--- src/rtl/synth_pkg.sv ---
// Shared constants, FSM encoding and output saturation for the voice bank.
// Latency: n/a (package); backpressure: n/a.
package synth_pkg;

  localparam logic [2:0] SEL_SILENCE = 3'b000;
  localparam logic [2:0] SEL_SQUARE  = 3'b001;
  localparam logic [2:0] SEL_SAW     = 3'b010;
  localparam logic [2:0] SEL_TRI     = 3'b011;
  localparam logic [2:0] SEL_NOISE   = 3'b100;

  // Fibonacci taps b15, b13, b12, b10.
  localparam logic [15:0] LFSR_SEED = 16'hACE1;
  localparam logic [15:0] LFSR_TAPS = 16'hB400;

  localparam logic [1:0] ST_IDLE  = 2'd0;
  localparam logic [1:0] ST_VOICE = 2'd1;
  localparam logic [1:0] ST_OUT   = 2'd2;

  typedef struct packed {
    logic               clip;
    logic signed [63:0] val;
  } sat_t;

  function automatic sat_t saturate(input logic signed [63:0] acc, input int w);
    logic signed [63:0] hi;
    logic signed [63:0] lo;
    sat_t               r;
    hi     = (64'sd1 <<< (w - 1)) - 64'sd1;
    lo     = -(64'sd1 <<< (w - 1));
    r.clip = 1'b0;
    r.val  = acc;
    if (acc > hi) begin
      r.clip = 1'b1;
      r.val  = hi;
    end else if (acc < lo) begin
      r.clip = 1'b1;
      r.val  = lo;
    end
    return r;
  endfunction

endpackage

--- src/rtl/synth_wavegen.sv ---
// Combinational waveform generator shared by all voices (square/saw/triangle/noise).
// Latency: 0 cycles; backpressure: none.
module synth_wavegen
  import synth_pkg::*;
#(
  parameter int DATA_W = 16
) (
  input  logic [DATA_W-1:0] p,
  input  logic [2:0]        sel,
  input  logic [15:0]       lfsr,
  output logic [DATA_W-1:0] wave
);

  logic [DATA_W+15:0] noise_ext;
  logic [DATA_W-1:0]  tri_t;
  logic               unused_ok;

  assign noise_ext = {{DATA_W{1'b0}}, lfsr};
  assign tri_t     = {(p[DATA_W-1] ? ~p[DATA_W-2:0] : p[DATA_W-2:0]), 1'b0};
  assign unused_ok = ^noise_ext[DATA_W+15:DATA_W];

  always_comb begin
    wave = '0;
    case (sel)
      SEL_SQUARE: wave = p[DATA_W-1] ? {1'b1, {(DATA_W-1){1'b0}}}
                                     : {1'b0, {(DATA_W-1){1'b1}}};
      SEL_SAW:    wave = {~p[DATA_W-1], p[DATA_W-2:0]};
      SEL_TRI:    wave = {~tri_t[DATA_W-1], tri_t[DATA_W-2:0]};
      SEL_NOISE:  wave = noise_ext[DATA_W-1:0];
      default:    wave = '0;
    endcase
  end

endmodule

--- src/rtl/synth_voice_bank.sv ---
// Multi-voice oscillator bank: one time-multiplexed voice per cycle, saturated mix per sample tick.
// Latency: o_valid NUM_VOICES+1 cycles after each tick; backpressure: none (config writes always accepted).
module synth_voice_bank
  import synth_pkg::*;
#(
  parameter int NUM_VOICES = 4,
  parameter int DATA_W     = 16,
  parameter int PHASE_W    = 24,
  parameter int CLK_DIV    = 1042,
  localparam int VIDX_W    = (NUM_VOICES > 1) ? $clog2(NUM_VOICES) : 1
) (
  input  logic               i_clk50mhz,
  input  logic               i_rst_n,
  input  logic               i_cfg_we,
  input  logic [VIDX_W-1:0]  i_cfg_voice,
  input  logic [PHASE_W-1:0] i_cfg_freq,
  input  logic [DATA_W-1:0]  i_cfg_amp,
  input  logic [2:0]         i_cfg_mux_sel,
  output logic [DATA_W-1:0]  o_data,
  output logic               o_valid,
  output logic               o_clip
);

  localparam int ACC_W = DATA_W + $clog2(NUM_VOICES) + 1;
  localparam int CNT_W = $clog2(CLK_DIV);

  logic [PHASE_W-1:0] phase [NUM_VOICES];
  logic [PHASE_W-1:0] freq  [NUM_VOICES];
  logic [DATA_W-1:0]  amp   [NUM_VOICES];
  logic [2:0]         sel   [NUM_VOICES];

  logic [CNT_W-1:0]   div_cnt;
  logic               tick;
  logic [15:0]        lfsr;
  logic [1:0]         state;
  logic [VIDX_W-1:0]  vidx;
  logic signed [ACC_W-1:0] acc;

  logic [PHASE_W-1:0]        phase_nxt;
  logic [DATA_W-1:0]         p;
  logic [DATA_W-1:0]         wave;
  logic signed [2*DATA_W:0]  wave_ext;
  logic signed [2*DATA_W:0]  amp_ext;
  logic signed [2*DATA_W:0]  prod;
  logic signed [DATA_W:0]    term;
  logic signed [ACC_W-1:0]   acc_nxt;
  sat_t                      sat;
  logic                      unused_ok;

  assign tick      = (div_cnt == CNT_W'(CLK_DIV - 1));
  assign phase_nxt = phase[vidx] + freq[vidx];
  assign p         = phase_nxt[PHASE_W-1 -: DATA_W];

  synth_wavegen #(.DATA_W(DATA_W)) u_wavegen (
    .p    (p),
    .sel  (sel[vidx]),
    .lfsr (lfsr),
    .wave (wave)
  );

  // Signed wave times unsigned amp; dropping the low DATA_W bits floors the result.
  assign wave_ext  = {{(DATA_W+1){wave[DATA_W-1]}}, wave};
  assign amp_ext   = {{(DATA_W+1){1'b0}}, amp[vidx]};
  assign prod      = wave_ext * amp_ext;
  assign term      = prod[2*DATA_W:DATA_W];
  assign acc_nxt   = acc + ACC_W'(term);
  assign sat       = saturate(64'(acc_nxt), DATA_W);
  assign unused_ok = ^{prod[DATA_W-1:0], sat.val[63:DATA_W]};

  always_ff @(posedge i_clk50mhz or negedge i_rst_n) begin
    if (!i_rst_n) begin
      for (int i = 0; i < NUM_VOICES; i++) begin
        freq[i] <= '0;
        amp[i]  <= '0;
        sel[i]  <= SEL_SILENCE;
      end
    end else if (i_cfg_we && (int'(i_cfg_voice) < NUM_VOICES)) begin
      freq[i_cfg_voice] <= i_cfg_freq;
      amp[i_cfg_voice]  <= i_cfg_amp;
      sel[i_cfg_voice]  <= i_cfg_mux_sel;
    end
  end

  always_ff @(posedge i_clk50mhz or negedge i_rst_n) begin
    if (!i_rst_n) begin
      for (int i = 0; i < NUM_VOICES; i++) phase[i] <= '0;
      div_cnt <= '0;
      lfsr    <= LFSR_SEED;
      state   <= ST_IDLE;
      vidx    <= '0;
      acc     <= '0;
      o_data  <= '0;
      o_valid <= 1'b0;
      o_clip  <= 1'b0;
    end else begin
      o_valid <= 1'b0;
      div_cnt <= tick ? '0 : div_cnt + 1'b1;
      if (tick) lfsr <= {lfsr[14:0], ^(lfsr & LFSR_TAPS)};
      case (state)
        ST_IDLE: begin
          if (tick) begin
            state <= ST_VOICE;
            vidx  <= '0;
            acc   <= '0;
          end
        end
        ST_VOICE: begin
          phase[vidx] <= phase_nxt;
          acc         <= acc_nxt;
          // Outputs load on the edge entering OUT so the pulse lands NUM_VOICES+1 after the tick.
          if (int'(vidx) == NUM_VOICES - 1) begin
            state   <= ST_OUT;
            o_data  <= sat.val[DATA_W-1:0];
            o_clip  <= sat.clip;
            o_valid <= 1'b1;
          end else begin
            vidx <= vidx + 1'b1;
          end
        end
        ST_OUT:  state <= ST_IDLE;
        default: state <= ST_IDLE;
      endcase
    end
  end

endmodule

--- config.mk ---
export PLATFORM = ihp-sg13g2
export DESIGN_NAME = synth_voice_bank
export DESIGN_NICKNAME = d
export VERILOG_FILES = /design/src/rtl/synth_pkg.sv /design/src/rtl/synth_wavegen.sv /design/src/rtl/synth_voice_bank.sv
export SDC_FILE = /design/constraint.sdc
export NUM_CORES = 1
export LEC_CHECK = 0
export ABC_AREA = 1
export ABC_CLOCK_PERIOD_IN_PS = 8100
export BUFFER_PORTS_ARGS = -buffer_cell sg13g2_buf_1
export CAP_MARGIN = 30
export CORE_MARGIN = 22
export CORE_UTILIZATION = 40
export CTS_BUF_LIST = sg13g2_buf_2 sg13g2_buf_4 sg13g2_buf_8
export DETAILED_ROUTE_END_ITERATION = 6
export PLACE_DENSITY = 0.55
export SLEW_MARGIN = 5
export SYNTH_ARGS = -nofsm -noshare
export SYNTH_HDL_FRONTEND = slang
export SYNTH_HIERARCHICAL = 1
export SYNTH_SLANG_ARGS = --single-unit
--- constraint.sdc ---
create_clock -name i_clk50mhz -period 8.1 [get_ports i_clk50mhz]
set_input_delay 0.81 -clock i_clk50mhz [delete_from_list [all_inputs] [get_ports i_clk50mhz]]
set_output_delay 0.81 -clock i_clk50mhz [all_outputs]
set_load 0.005 [all_outputs]
# After elaboration in Yosys (flattened, before gate mapping)
# Cells that the tools add are included.
dict set report word_totals {
  inputBits 48
  elab_cells 99
  output_inout_bits 18
  mem_count 0
  rom_bits 0
  register_bits 336
  latch_bits 0
  ram_bits 0
}
dict set report op_classes {
  shift 0
  n_eq_ne 10
  bitwise_logic 5
  mux 40
  add_sub_neg 4
  n_mul 1
  div 0
  reduce_logical 9
  order_cmp 6
}
# cell count
set op_table {}
lappend op_table {{96-bit bitwise mux} 2}
lappend op_table {{24-bit two-way mux} 6}
lappend op_table {{65-bit two-way mux} 2}
lappend op_table {{24-bit binary-select mux with 2-bit select} 2}
lappend op_table {{24-bit demux with 2-bit select} 2}
lappend op_table {{64-bit bitwise mux} 1}
lappend op_table {{16-bit two-way mux} 4}
lappend op_table {{16-bit one-hot mux with 4 select lines} 1}
lappend op_table {{19-bit one-hot mux with 2 select lines} 1}
lappend op_table {{16-bit by 17-bit multiplier with 33-bit output} 1}
lappend op_table {{16-bit binary-select mux with 2-bit select} 1}
lappend op_table {{16-bit demux with 2-bit select} 1}
lappend op_table {{24-bit adder} 1}
lappend op_table {{19-bit by 17-bit adder with 19-bit output} 1}
lappend op_table {{19-bit by 16-bit > comparator with 1-bit output, second input constant} 1}
lappend op_table {{19-bit by 16-bit less-than comparator with 1-bit output, second input constant} 1}
lappend op_table {{19-bit two-way mux} 1}
lappend op_table {{16-bit XOR reduction} 1}
lappend op_table {{15-bit two-way mux} 1}
lappend op_table {{15-bit inverter} 1}
lappend op_table {{12-bit bitwise mux} 1}
lappend op_table {{11-bit by 1-bit adder with 11-bit output, second input constant} 1}
lappend op_table {{11-bit equality test, second input constant} 1}
lappend op_table {{11-bit two-way mux} 1}
lappend op_table {{other kinds (21)} 39}

# Logic depth before layout (Yosys ltp)
# Gate-level depths: netlist of the first run.
dict set report depth {
  word_depth 14
  ltp_mapped 116
}

# By module
# Netlist of the first run, hierarchy kept.
# module cells_each area_each_um2 n_inst
set modules_own_cells {}
lappend modules_own_cells {synth_voice_bank 3633 47475.1 1}
lappend modules_own_cells {synth_wavegen 143 1300.9 1}

# Least setup slack after synthesis of the first run
# OpenSTA, ideal clock, no wires.
dict set report synth_path {
  kind {register to register}
  startpoint {register vidx[0]}
  endpoint {register o_data[11]}
  path_stages_with_launch 97
  synth_period_minus_slack_ns 8.277
  setup_slack_ns -0.177
  t_arrival_ns 8.156
  path_buffers 11
  required_ns 7.980
  path_cell_list {dfrbpq_1 -> buf_16 -> inv_16 -> buf_16 -> buf_8 -> buf_1 -> buf_1 -> a21oi_1 -> a221oi_1 -> xor2_1 -> nand2_1 -> o21ai_1 -> nand2_1 -> o21ai_1 -> nand2_1 -> nand3_1 -> nand3_1 -> nand2_1 -> (+61 left out) -> nand3_1 -> nand2_2 -> nand3_1 -> nand2_2 -> nand3_1 -> nand2_2 -> nand3_1 -> nand2_2 -> nand2_1 -> nand2_2 -> nand2_2 -> nor2_1 -> nand3_1 -> nand2_2 -> buf_8 -> buf_16 -> nand2_2 -> a21oi_2}
}
dict set report synth_between {
  elab_cells_between_ends 32
}
# element line
set synth_lines {}
lappend synth_lines {{start, declared} synth_voice_bank.sv:36} ;# logic [VIDX_W-1:0] vidx;
lappend synth_lines {{start signal, assigned} synth_voice_bank.sv:117} ;# vidx <= vidx + 1'b1;
lappend synth_lines {{2-bit inverter with 3-bit output (not written as such) *} synth_voice_bank.sv:51} ;# assign phase_nxt = phase[vidx] + freq[vidx];
lappend synth_lines {{24-bit binary-select mux with 2-bit select} synth_voice_bank.sv:51}
lappend synth_lines {{24-bit two-way mux (not written as such) (2 in a row)} synth_voice_bank.sv:51}
lappend synth_lines {{24-bit adder *} synth_voice_bank.sv:51}
lappend synth_lines {{net phase_nxt[23]} synth_voice_bank.sv:39} ;# logic [PHASE_W-1:0] phase_nxt;
lappend synth_lines {{15-bit two-way mux or 16-bit two-way mux (tied branches)} {synth_wavegen.sv:19, synth_wavegen.sv:25}}
lappend synth_lines {{16-bit one-hot mux with 4 select lines *} synth_wavegen.sv:24} ;# case (sel)
lappend synth_lines {{net wave[14]} synth_voice_bank.sv:41} ;# logic [DATA_W-1:0] wave;
lappend synth_lines {{16-bit by 17-bit multiplier with 33-bit output *} synth_voice_bank.sv:64} ;# assign prod = wave_ext * amp_ext;
lappend synth_lines {{19-bit by 17-bit adder with 19-bit output *} synth_voice_bank.sv:66} ;# assign acc_nxt = acc + ACC_W'(term);
lappend synth_lines {{19-bit by 16-bit less-than comparator with 1-bit output} synth_pkg.sv:35} ;# end else if (acc < lo) begin
lappend synth_lines {{65-bit two-way mux} synth_pkg.sv:35}
lappend synth_lines {{65-bit two-way mux *} synth_pkg.sv:32} ;# if (acc > hi) begin
lappend synth_lines {{end signal, assigned} synth_voice_bank.sv:113} ;# o_data <= sat.val[DATA_W-1:0];
lappend synth_lines {{end, declared} synth_voice_bank.sv:19} ;# output logic [DATA_W-1:0] o_data,
# Mark *: on every way through the listed nets, which the timed path passes. The rest lies on a longest branch. The select of a mux whose other input is x is not followed.
# A chain may end at the register's enable or synchronous reset.

# Worst setup path after layout of the first run
dict set report layout_path {
  startpoint {register vidx[0]}
  endpoint {register acc[14]}
}
dict set report layout_between {
  elab_cells_between_ends 27
}
# element line
set layout_lines {}
lappend layout_lines {{2-bit inverter with 3-bit output (not written as such) *} synth_voice_bank.sv:51}
lappend layout_lines {{24-bit binary-select mux with 2-bit select} synth_voice_bank.sv:51}
lappend layout_lines {{24-bit two-way mux (not written as such) (2 in a row)} synth_voice_bank.sv:51}
lappend layout_lines {{24-bit adder *} synth_voice_bank.sv:51}
lappend layout_lines {{net phase_nxt[23]} synth_voice_bank.sv:39}
lappend layout_lines {{15-bit two-way mux or 16-bit two-way mux (tied branches)} {synth_wavegen.sv:19, synth_wavegen.sv:25}}
lappend layout_lines {{16-bit one-hot mux with 4 select lines *} synth_wavegen.sv:24}
lappend layout_lines {{net wave[7]} synth_voice_bank.sv:41}
lappend layout_lines {{16-bit by 17-bit multiplier with 33-bit output *} synth_voice_bank.sv:64}
lappend layout_lines {{19-bit by 17-bit adder with 19-bit output *} synth_voice_bank.sv:66}
lappend layout_lines {{19-bit one-hot mux with 2 select lines *} synth_voice_bank.sv:99} ;# case (state)
lappend layout_lines {{end signal, assigned} synth_voice_bank.sv:109} ;# acc <= acc_nxt;
lappend layout_lines {{end, declared} synth_voice_bank.sv:37} ;# logic signed [ACC_W-1:0] acc;
# Marks and branches as above.

==> qor.yml, run 1 <==
status: "finished, violations left"
failed_checks: "negative setup slack"
die_w_um: 393
period_minus_slack_ps: 8280
ys_types: 36
n_antenna_cell: 0
route.vias.total: 26000
avgRoutedWirePerCell_um: 20.8
timing.fmax_mhz: 121
initial_utilization: 0.402
io_buffers: 65
io_pins: 66
top_layer_used: "Metal5"
cpMaxStageDelayCell: "dfrbpq_1"
cellPowerDensity_mw_per_mm2: 153
synth_area_mm2: 0.0488
path_depth: 98
maxCapViolations: 0
final.setup.worst_slack_ps: -177
finalPower_uw: 8830
setup_violations: 19
insertion_delay_ps: 310
required_ps: 8270
viasPerCell: 5.36
worst_pin_slew_ps: 657
endpoint_kind: "flip-flop"
critPathMostFrequentCell: "nand2_2"
dieArea_mm2: 0.155
grt_pass1_wl_um: 160000
ant_nets: 0
power_leakage_uw: 4.19
core_area_mm2: 0.121
cts_tree: "built"
synthesis.instances: 3776
slew_viol_final: 0
wl_metal2_um: 56000
yosys.area.top_type: "dfrbpq_1"
post-route-period-util: 1.02
crit_arrival_ps: 8450
yosysMostFrequentCell: "nand2_1"
first_pass_iters: 5
die_height_um: 393
grt_usage: 0.0841
syn_avg_cell_area_um2: 12.9
clock-sinks: 336
route.detailed.drc: 0
hold_path_class: "flip-flop to flip-flop"
rows: 92
seq_area_frac_synth: 0.337
critPathTopFamily: "simple AND/OR/NAND/NOR gates"
holdWs_ps: 287
rsz0062_at_grt: "true"
drv_fanout: 0
hpwl_um: 81600
finalHoldViolCount: 0
fill_cells: 7716
wl_um: 101000
cts.htree.levels: 3
pre_cts_ws_ps: -573
grt_pass1_vias: 26100
numCtsBuffers: 52
holdPathStages: 2
yosys-top-cells-area: "dfrbpq_1 (34%), nand2_1 (11%), xnor2_1 (7.5%)"
cp-start-kind: "flip-flop"
antenna_found_initial: 0
drive_above_1_share: 0.0926
root_buffer: "buf_8"
syn_nets: 3824
grt_max_degree: 9
path_class: "flip-flop to flip-flop"
max-vdd-ir-drop_mv: 7.85
metal3_length_um: 43200
ys.warnings.count: 4
yosys-top-cells-count: "nand2_1 (728), nor2_1 (389), inv_1 (338)"
cp.buffers_inverters: 22
nWellTaps: 0
fin_nets: 4889
drt_iter0_markers: 1037
grt_overflow_total: 0
ys.flop_type: "dfrbpq_1"
clock_path_buffers: 3
yosysTopAreaCellShare: 0.337
gp_congestion: 0.476
path_max_fanout: 8
dr_wl_metal4_um: 1580
r2r_cells: 98
critPathMaxStageDelay_ps: 190
slew_headroom: 0.738
ys_ff_latch: 336
clk_pin_slew_ps: 30
finalClockSkew_ps: 8.75
area_growth_pct: 18.2
[kinds of logic after synthesis]
kind of cell	synth area share
and+or+nand+nor	0.290
DFF	0.337
AOI/OAI and AO/OA	0.134
xor gates and xnor gates	0.135
buffers and inverters	0.0887
muxes	0.0149
[report_power, final]
group	switching, uW	internal, uW	total, uW
clock	428	520	951
combinational	2890	2550	5430
sequential	44.5	2400	2450
[registers in the layout, summed over array words and instances (netlist names)]
register	cells
vidx	2
o_data	16
amp	64
o_valid	1
state	2
freq	96
div_cnt	11
phase	96
acc	19
lfsr	16
sel	12
o_clip	1
[final timing paths]
check	startpoint	slack (ps)	end
worst min-delay path	freq[42]	290	freq[42]
worst max-delay path	vidx[0]	-180	acc[14]
worst min register to register	freq[42]	290	freq[42]
min in group asynchronous	i_rst_n	910	freq[75]
worst max register to register	vidx[0]	-180	acc[14]
max in group asynchronous	i_rst_n	5760	amp[33]
[worst reg2reg max path, delay by kind of cell (launching register included)]
kind / cells / stage delay (ps)
AND/OR/NAND/NOR: 47 / 3440
XOR/XNOR: 12 / 1720
buffers and inverters: 22 / 1490
AO/OA/AOI/OAI: 17 / 1280
flip-flops: 1 / 190
[layout by cell type, fill, tap and decap left out, drive strengths merged, types with 40 or more instances in the layout]
master	synthesis	layout
a21oi	254	254
a221oi	48	48
buf	182	1250
dfrbpq	336	336
inv	358	361
mux2	40	40
nand2	830	830
nand2b	79	79
nand3	190	190
nor2	419	419
nor2b	140	140
o21ai	307	307
xnor2	253	253
xor2	201	201
[cell type report]
class | count | area [um2] | area share
multi-input cells | 2900 | 28500 | 0.494
flip-flops and latches | 336 | 16500 | 0.285
repair buffers | 1193 | 9250 | 0.160
inverters | 358 | 2090 | 0.0363
clock buffers | 57 | 1340 | 0.0233
clock inverters | 3 | 25.4 | 0.000441
[timing repair]
action | CTS | global route
endpoints found under the setup margin | 23 | 31
hold buffers | 0 | 0
resized for setup | 77 | 97
setup buffers | 87 | 55
pin swaps | 67 | 146
[through the flow]
stage	instance area [um2]	util	cells	TNS (ps)
final	57700	0.475	4847	-2480
after global routing	57700	0.475	4847	-22370
after CTS	56800	0.468	4795	-2290
after detailed placement	54400	0.449	4648	-10850
after global placement	54400	0.449	4648	-7460
after floorplan	48800	-	3776	0
[per-layer routing]
| metal | GRT usage | vias up |
|---|---|---|
| Metal4 | 0.000163 | 2 |
| Metal3 | 0.135 | 270 |
| Metal1 | - | 14400 |
| Metal2 | 0.208 | 11300 |
| Metal5 | 0 | - |
No activity file was read; power rests on OpenSTA's default activity.
==> inputs of run 2 (changes only) <==
--- a/config.mk
+++ b/config.mk
@@ -14,6 +14,7 @@
 export CTS_BUF_LIST = sg13g2_buf_2 sg13g2_buf_4 sg13g2_buf_8
 export DETAILED_ROUTE_END_ITERATION = 6
 export PLACE_DENSITY = 0.55
+export SETUP_SLACK_MARGIN = 0.2
 export SLEW_MARGIN = 5
 export SYNTH_ARGS = -nofsm -noshare
 export SYNTH_HDL_FRONTEND = slang
==> qor.yml, run 2 (synthesized netlist as in run 1, its figures left out) <==
die_w_um: 393
slew_headroom: 0.748
rows: 92
first_pass_iters: 4
wl_um: 98500
slew_viol_final: 0
clock_path_buffers: 3
finalPower_uw: 8760
endpoint_kind: "flip-flop"
fill_cells: 7655
cpMaxStageDelayCell: "dfrbpq_2"
postCtsHoldBufs: 0
hold_path_class: "flip-flop to flip-flop"
timing.fmax_mhz: 119
cp-start-kind: "flip-flop"
period_minus_slack_ps: 8440
path_class: "flip-flop to flip-flop"
n_antenna_cell: 0
numCtsBuffers: 52
finalHoldViolCount: 0
grt_max_degree: 9
viasPerCell: 5.43
gp_congestion: 0.479
pre_cts_ws_ps: -288
io_buffers: 65
holdWs_ps: 286
avgRoutedWirePerCell_um: 21.0
drt_iter0_markers: 918
final.setup.worst_slack_ps: -335
die_height_um: 393
path_max_fanout: 8
fin_nets: 4730
drv_fanout: 0
hpwl_um: 79500
initial_utilization: 0.402
critPathMostFrequentCell: "nand2_2"
post-route-period-util: 1.04
grt_pass1_vias: 25700
root_buffer: "buf_8"
core_area_mm2: 0.121
status: "finished, violations left"
layout_common_cells: "buf_1 (960), nand2_1 (651), nor2_1 (365), dfrbpq_1 (335), inv_1 (328)"
insertion_delay_ps: 320
ant_nets: 0
grt_usage: 0.0818
dieArea_mm2: 0.155
drive_above_1_share: 0.102
route.detailed.drc: 0
max-vdd-ir-drop_mv: 10.4
antenna_found_initial: 0
route.vias.total: 25500
area_growth_pct: 16.2
grt_pass1_wl_um: 156000
rsz0062_at_grt: "true"
finalClockSkew_ps: 16.1
power_leakage_uw: 4.27
clk_pin_slew_ps: 40
grt_overflow_total: 0
clock-sinks: 336
cellPowerDensity_mw_per_mm2: 155
place_area_mm2: 0.0531
reg.largest.list: "freq (96), phase (96), amp (64)"
maxCapViolations: 0
cts.htree.levels: 3
required_ps: 8290
fin_area_mm2: 0.0567
finalSetupTns_ps: -5310
failed_checks: "negative setup slack"
io_pins: 66
crit_arrival_ps: 8620
layout_commonest_cell: "buf_1"
nWellTaps: 0
cts_tree: "built"
critPathMaxStageDelay_ps: 280
worst_pin_slew_ps: 633
setup_violations: 21
==> run 2: cell count changes in the layout (fill, tap and decap cells not counted), sizes merged <==
cell / delta
buf: -159
inv: +1
==> run 2: per-stage QoR <==
step / instances / util
after detailed placement: 4425 / 0.437
after global routing: 4689 / 0.467
after CTS: 4594 / 0.458
after floorplan: 3776 / -
after global placement: 4425 / 0.437
final: 4689 / 0.467
==> run 2: worst paths after layout <==
| path | start | end | slack [ps] | depth (start not counted) |
|---|---|---|---|---|
| max | vidx[0] | acc[14] | -340 | 103 |
| min | lfsr[0] | lfsr[1] | 290 | 1 |
| max reg2reg | vidx[0] | acc[14] | -340 | 103 |
| min reg2reg | lfsr[0] | lfsr[1] | 290 | 1 |
| max in group asynchronous | i_rst_n | acc[4] | 5350 | 8 |
| min in group asynchronous | i_rst_n | freq[74] | 890 | 1 |
==> run 2: routing by layer <==
layer	routed length, um	vias up	global-route usage	share of wire
Metal5	51	-	0	0.00052
Metal4	1810	4	0.00114	0.018
Metal1	-	14100	-	-
Metal2	52300	11100	0.192	0.53
Metal3	44400	271	0.139	0.45
==> run 2: cell type report <==
| class | instances | area, um2 | area share |
|---|---|---|---|
| Clock inverter | 4 | 29.0 | 0.000512 |
| Inverter | 358 | 2080 | 0.0368 |
| Clock buffer | 57 | 1340 | 0.0237 |
| Multi-Input combinational cell | 2900 | 28600 | 0.505 |
| Timing Repair Buffer | 1034 | 8160 | 0.144 |
| Sequential cell | 336 | 16500 | 0.291 |
==> run 2: timing repair <==
item	in CTS	in global routing
endpoints found under the setup margin	23	33
pin swaps	66	153
gates resized for setup	67	114
setup buffers	108	95
==> run 2: power by group <==
| group | switching, uW | internal [uW] |
|---|---|---|
| combinational | 2880 | 2480 |
| sequential | 43.0 | 2400 |
| clock | 427 | 520 |
==> run 2: critical path: cells and delay by family, from the launching register on <==
kind	cells	cell delay, ps
AO/OA/AOI/OAI	15	1070
AND/OR/NAND/NOR	49	3350
buffers and inverters	27	1970
flip-flops	1	280
XOR/XNOR	12	1650
==> inputs of run 3 (changes only) <==
--- a/config.mk
+++ b/config.mk
@@ -10,10 +10,10 @@
 export BUFFER_PORTS_ARGS = -buffer_cell sg13g2_buf_1
 export CAP_MARGIN = 30
 export CORE_MARGIN = 22
-export CORE_UTILIZATION = 40
+export CORE_UTILIZATION = 30
 export CTS_BUF_LIST = sg13g2_buf_2 sg13g2_buf_4 sg13g2_buf_8
 export DETAILED_ROUTE_END_ITERATION = 6
-export PLACE_DENSITY = 0.55
+export PLACE_DENSITY = 0.43
 export SETUP_SLACK_MARGIN = 0.2
 export SLEW_MARGIN = 5
 export SYNTH_ARGS = -nofsm -noshare
==> qor.yml, run 3 (synthesized netlist as in run 1, its figures left out) <==
slew_headroom: 0.762
viasPerCell: 5.27
initial_utilization: 0.302
cp-start-kind: "flip-flop"
setup_violations: 26
first_pass_iters: 5
grt_usage: 0.0692
area_growth_pct: 20.3
clock-sinks: 336
drive_above_1_share: 0.102
rows: 106
slew_viol_final: 0
reg.largest.list: "freq (96), phase (96), amp (64)"
n_antenna_cell: 0
required_ps: 8300
grt_pass1_wl_um: 170000
worst_pin_slew_ps: 596
route.detailed.drc: 0
crit_arrival_ps: 8620
insertion_delay_ps: 340
cts.htree.levels: 3
antenna_found_initial: 0
finalClockSkew_ps: 20.1
nWellTaps: 0
hold_path_class: "flip-flop to flip-flop"
root_buffer: "buf_8"
wl_um: 108000
io_pins: 66
critPathTopFamily: "simple AND/OR/NAND/NOR gates"
post-route-period-util: 1.04
grt_overflow_total: 0
layout_commonest_cell: "buf_1"
path_max_fanout: 8
avgRoutedWirePerCell_um: 21.8
cp.buffers_inverters: 31
path_class: "flip-flop to flip-flop"
fin_nets: 4995
drt_iter0_markers: 856
failed_checks: "negative setup slack"
dieArea_mm2: 0.200
cellPowerDensity_mw_per_mm2: 153
cpMaxStageDelayCell: "dfrbpq_2"
holdWs_ps: 287
finalNonFillerCells: 4955
cts_tree: "built"
placed_cells: 4658
grt_pass1_vias: 27100
postCtsHoldBufs: 0
core_area_mm2: 0.161
io_buffers: 65
clock_path_buffers: 3
die_w_um: 447
grt_max_degree: 9
pre_cts_ws_ps: -466
hpwl_um: 87400
timing.fmax_mhz: 119
clk_pin_slew_ps: 40
layout_common_cells: "buf_1 (1,219), nand2_1 (651), nor2_1 (360), dfrbpq_1 (335), inv_1 (326)"
maxCapViolations: 0
endpoint_kind: "flip-flop"
route.vias.total: 26100
finalPower_uw: 9000
numCtsBuffers: 52
die_height_um: 447
period_minus_slack_ps: 8420
max-vdd-ir-drop_mv: 13.4
finalHoldViolCount: 0
drv_fanout: 0
ant_nets: 0
critPathMostFrequentCell: "buf_1"
status: "finished, violations left"
rsz0062_at_grt: "true"
critPathMaxStageDelay_ps: 260
final.setup.worst_slack_ps: -317
gp_congestion: 0.474
power_leakage_uw: 6.62
run 3: worst paths after layout:
| kind | to | slack [ps] | cells past startpoint | startpoint |
|---|---|---|---|---|
| setup / recovery | acc[12] | -320 | 99 | vidx[0] |
| hold / removal | div_cnt[0] | 290 | 1 | div_cnt[0] |
| setup reg to reg | acc[12] | -320 | 99 | vidx[0] |
| hold reg to reg | div_cnt[0] | 290 | 1 | div_cnt[0] |
| max in group asynchronous | freq[17] | 5460 | 9 | i_rst_n |
| min in group asynchronous | amp[30] | 770 | 1 | i_rst_n |
run 3: what timing repair did:
| action | CTS | global route |
|---|---|---|
| hold endpoints to repair | 0 | 0 |
| endpoints found under the setup margin | 25 | 35 |
| pin swaps | 139 | 134 |
| gates resized for setup | 131 | 71 |
| setup buffers | 186 | 49 |
run 3: worst reg2reg max path, delay by kind of cell (launching register included):
family	cells	stage delay (ps)
compound gates	16	1180
xor+xnor	13	2120
buf+inv	31	2000
simple gates	39	2770
flops	1	260
run 3: area by class of cell:
| type | instances | area (um2) |
|---|---|---|
| clock buffer | 58 | 1370 |
| clock inverter | 4 | 23.6 |
| fill | 10900 | 103000 |
| inverter | 358 | 2100 |
| multi-input combinational | 2900 | 28700 |
| sequential | 336 | 16500 |
| timing repair buffer | 1299 | 10100 |
run 3: where the power goes:
group          internal [uW]  switching [uW]
clock                    528             449
sequential              2400            44.8
combinational           2620            2940
run 3: through the flow:
stage	utilization	cell area (um2)	setup TNS (ps)
finish	0.364	58700	-6170
global route	0.364	58700	-31330
CTS	0.360	58000	-4210
detailed placement	0.339	54700	-8370
global placement	0.339	54700	-6930
floorplan	-	49000	0
run 3: layer usage:
layer	global-route usage	wire length, um
Metal5	0	33
Metal4	0.000166	955
Metal3	0.119	49700
Metal2	0.161	57200
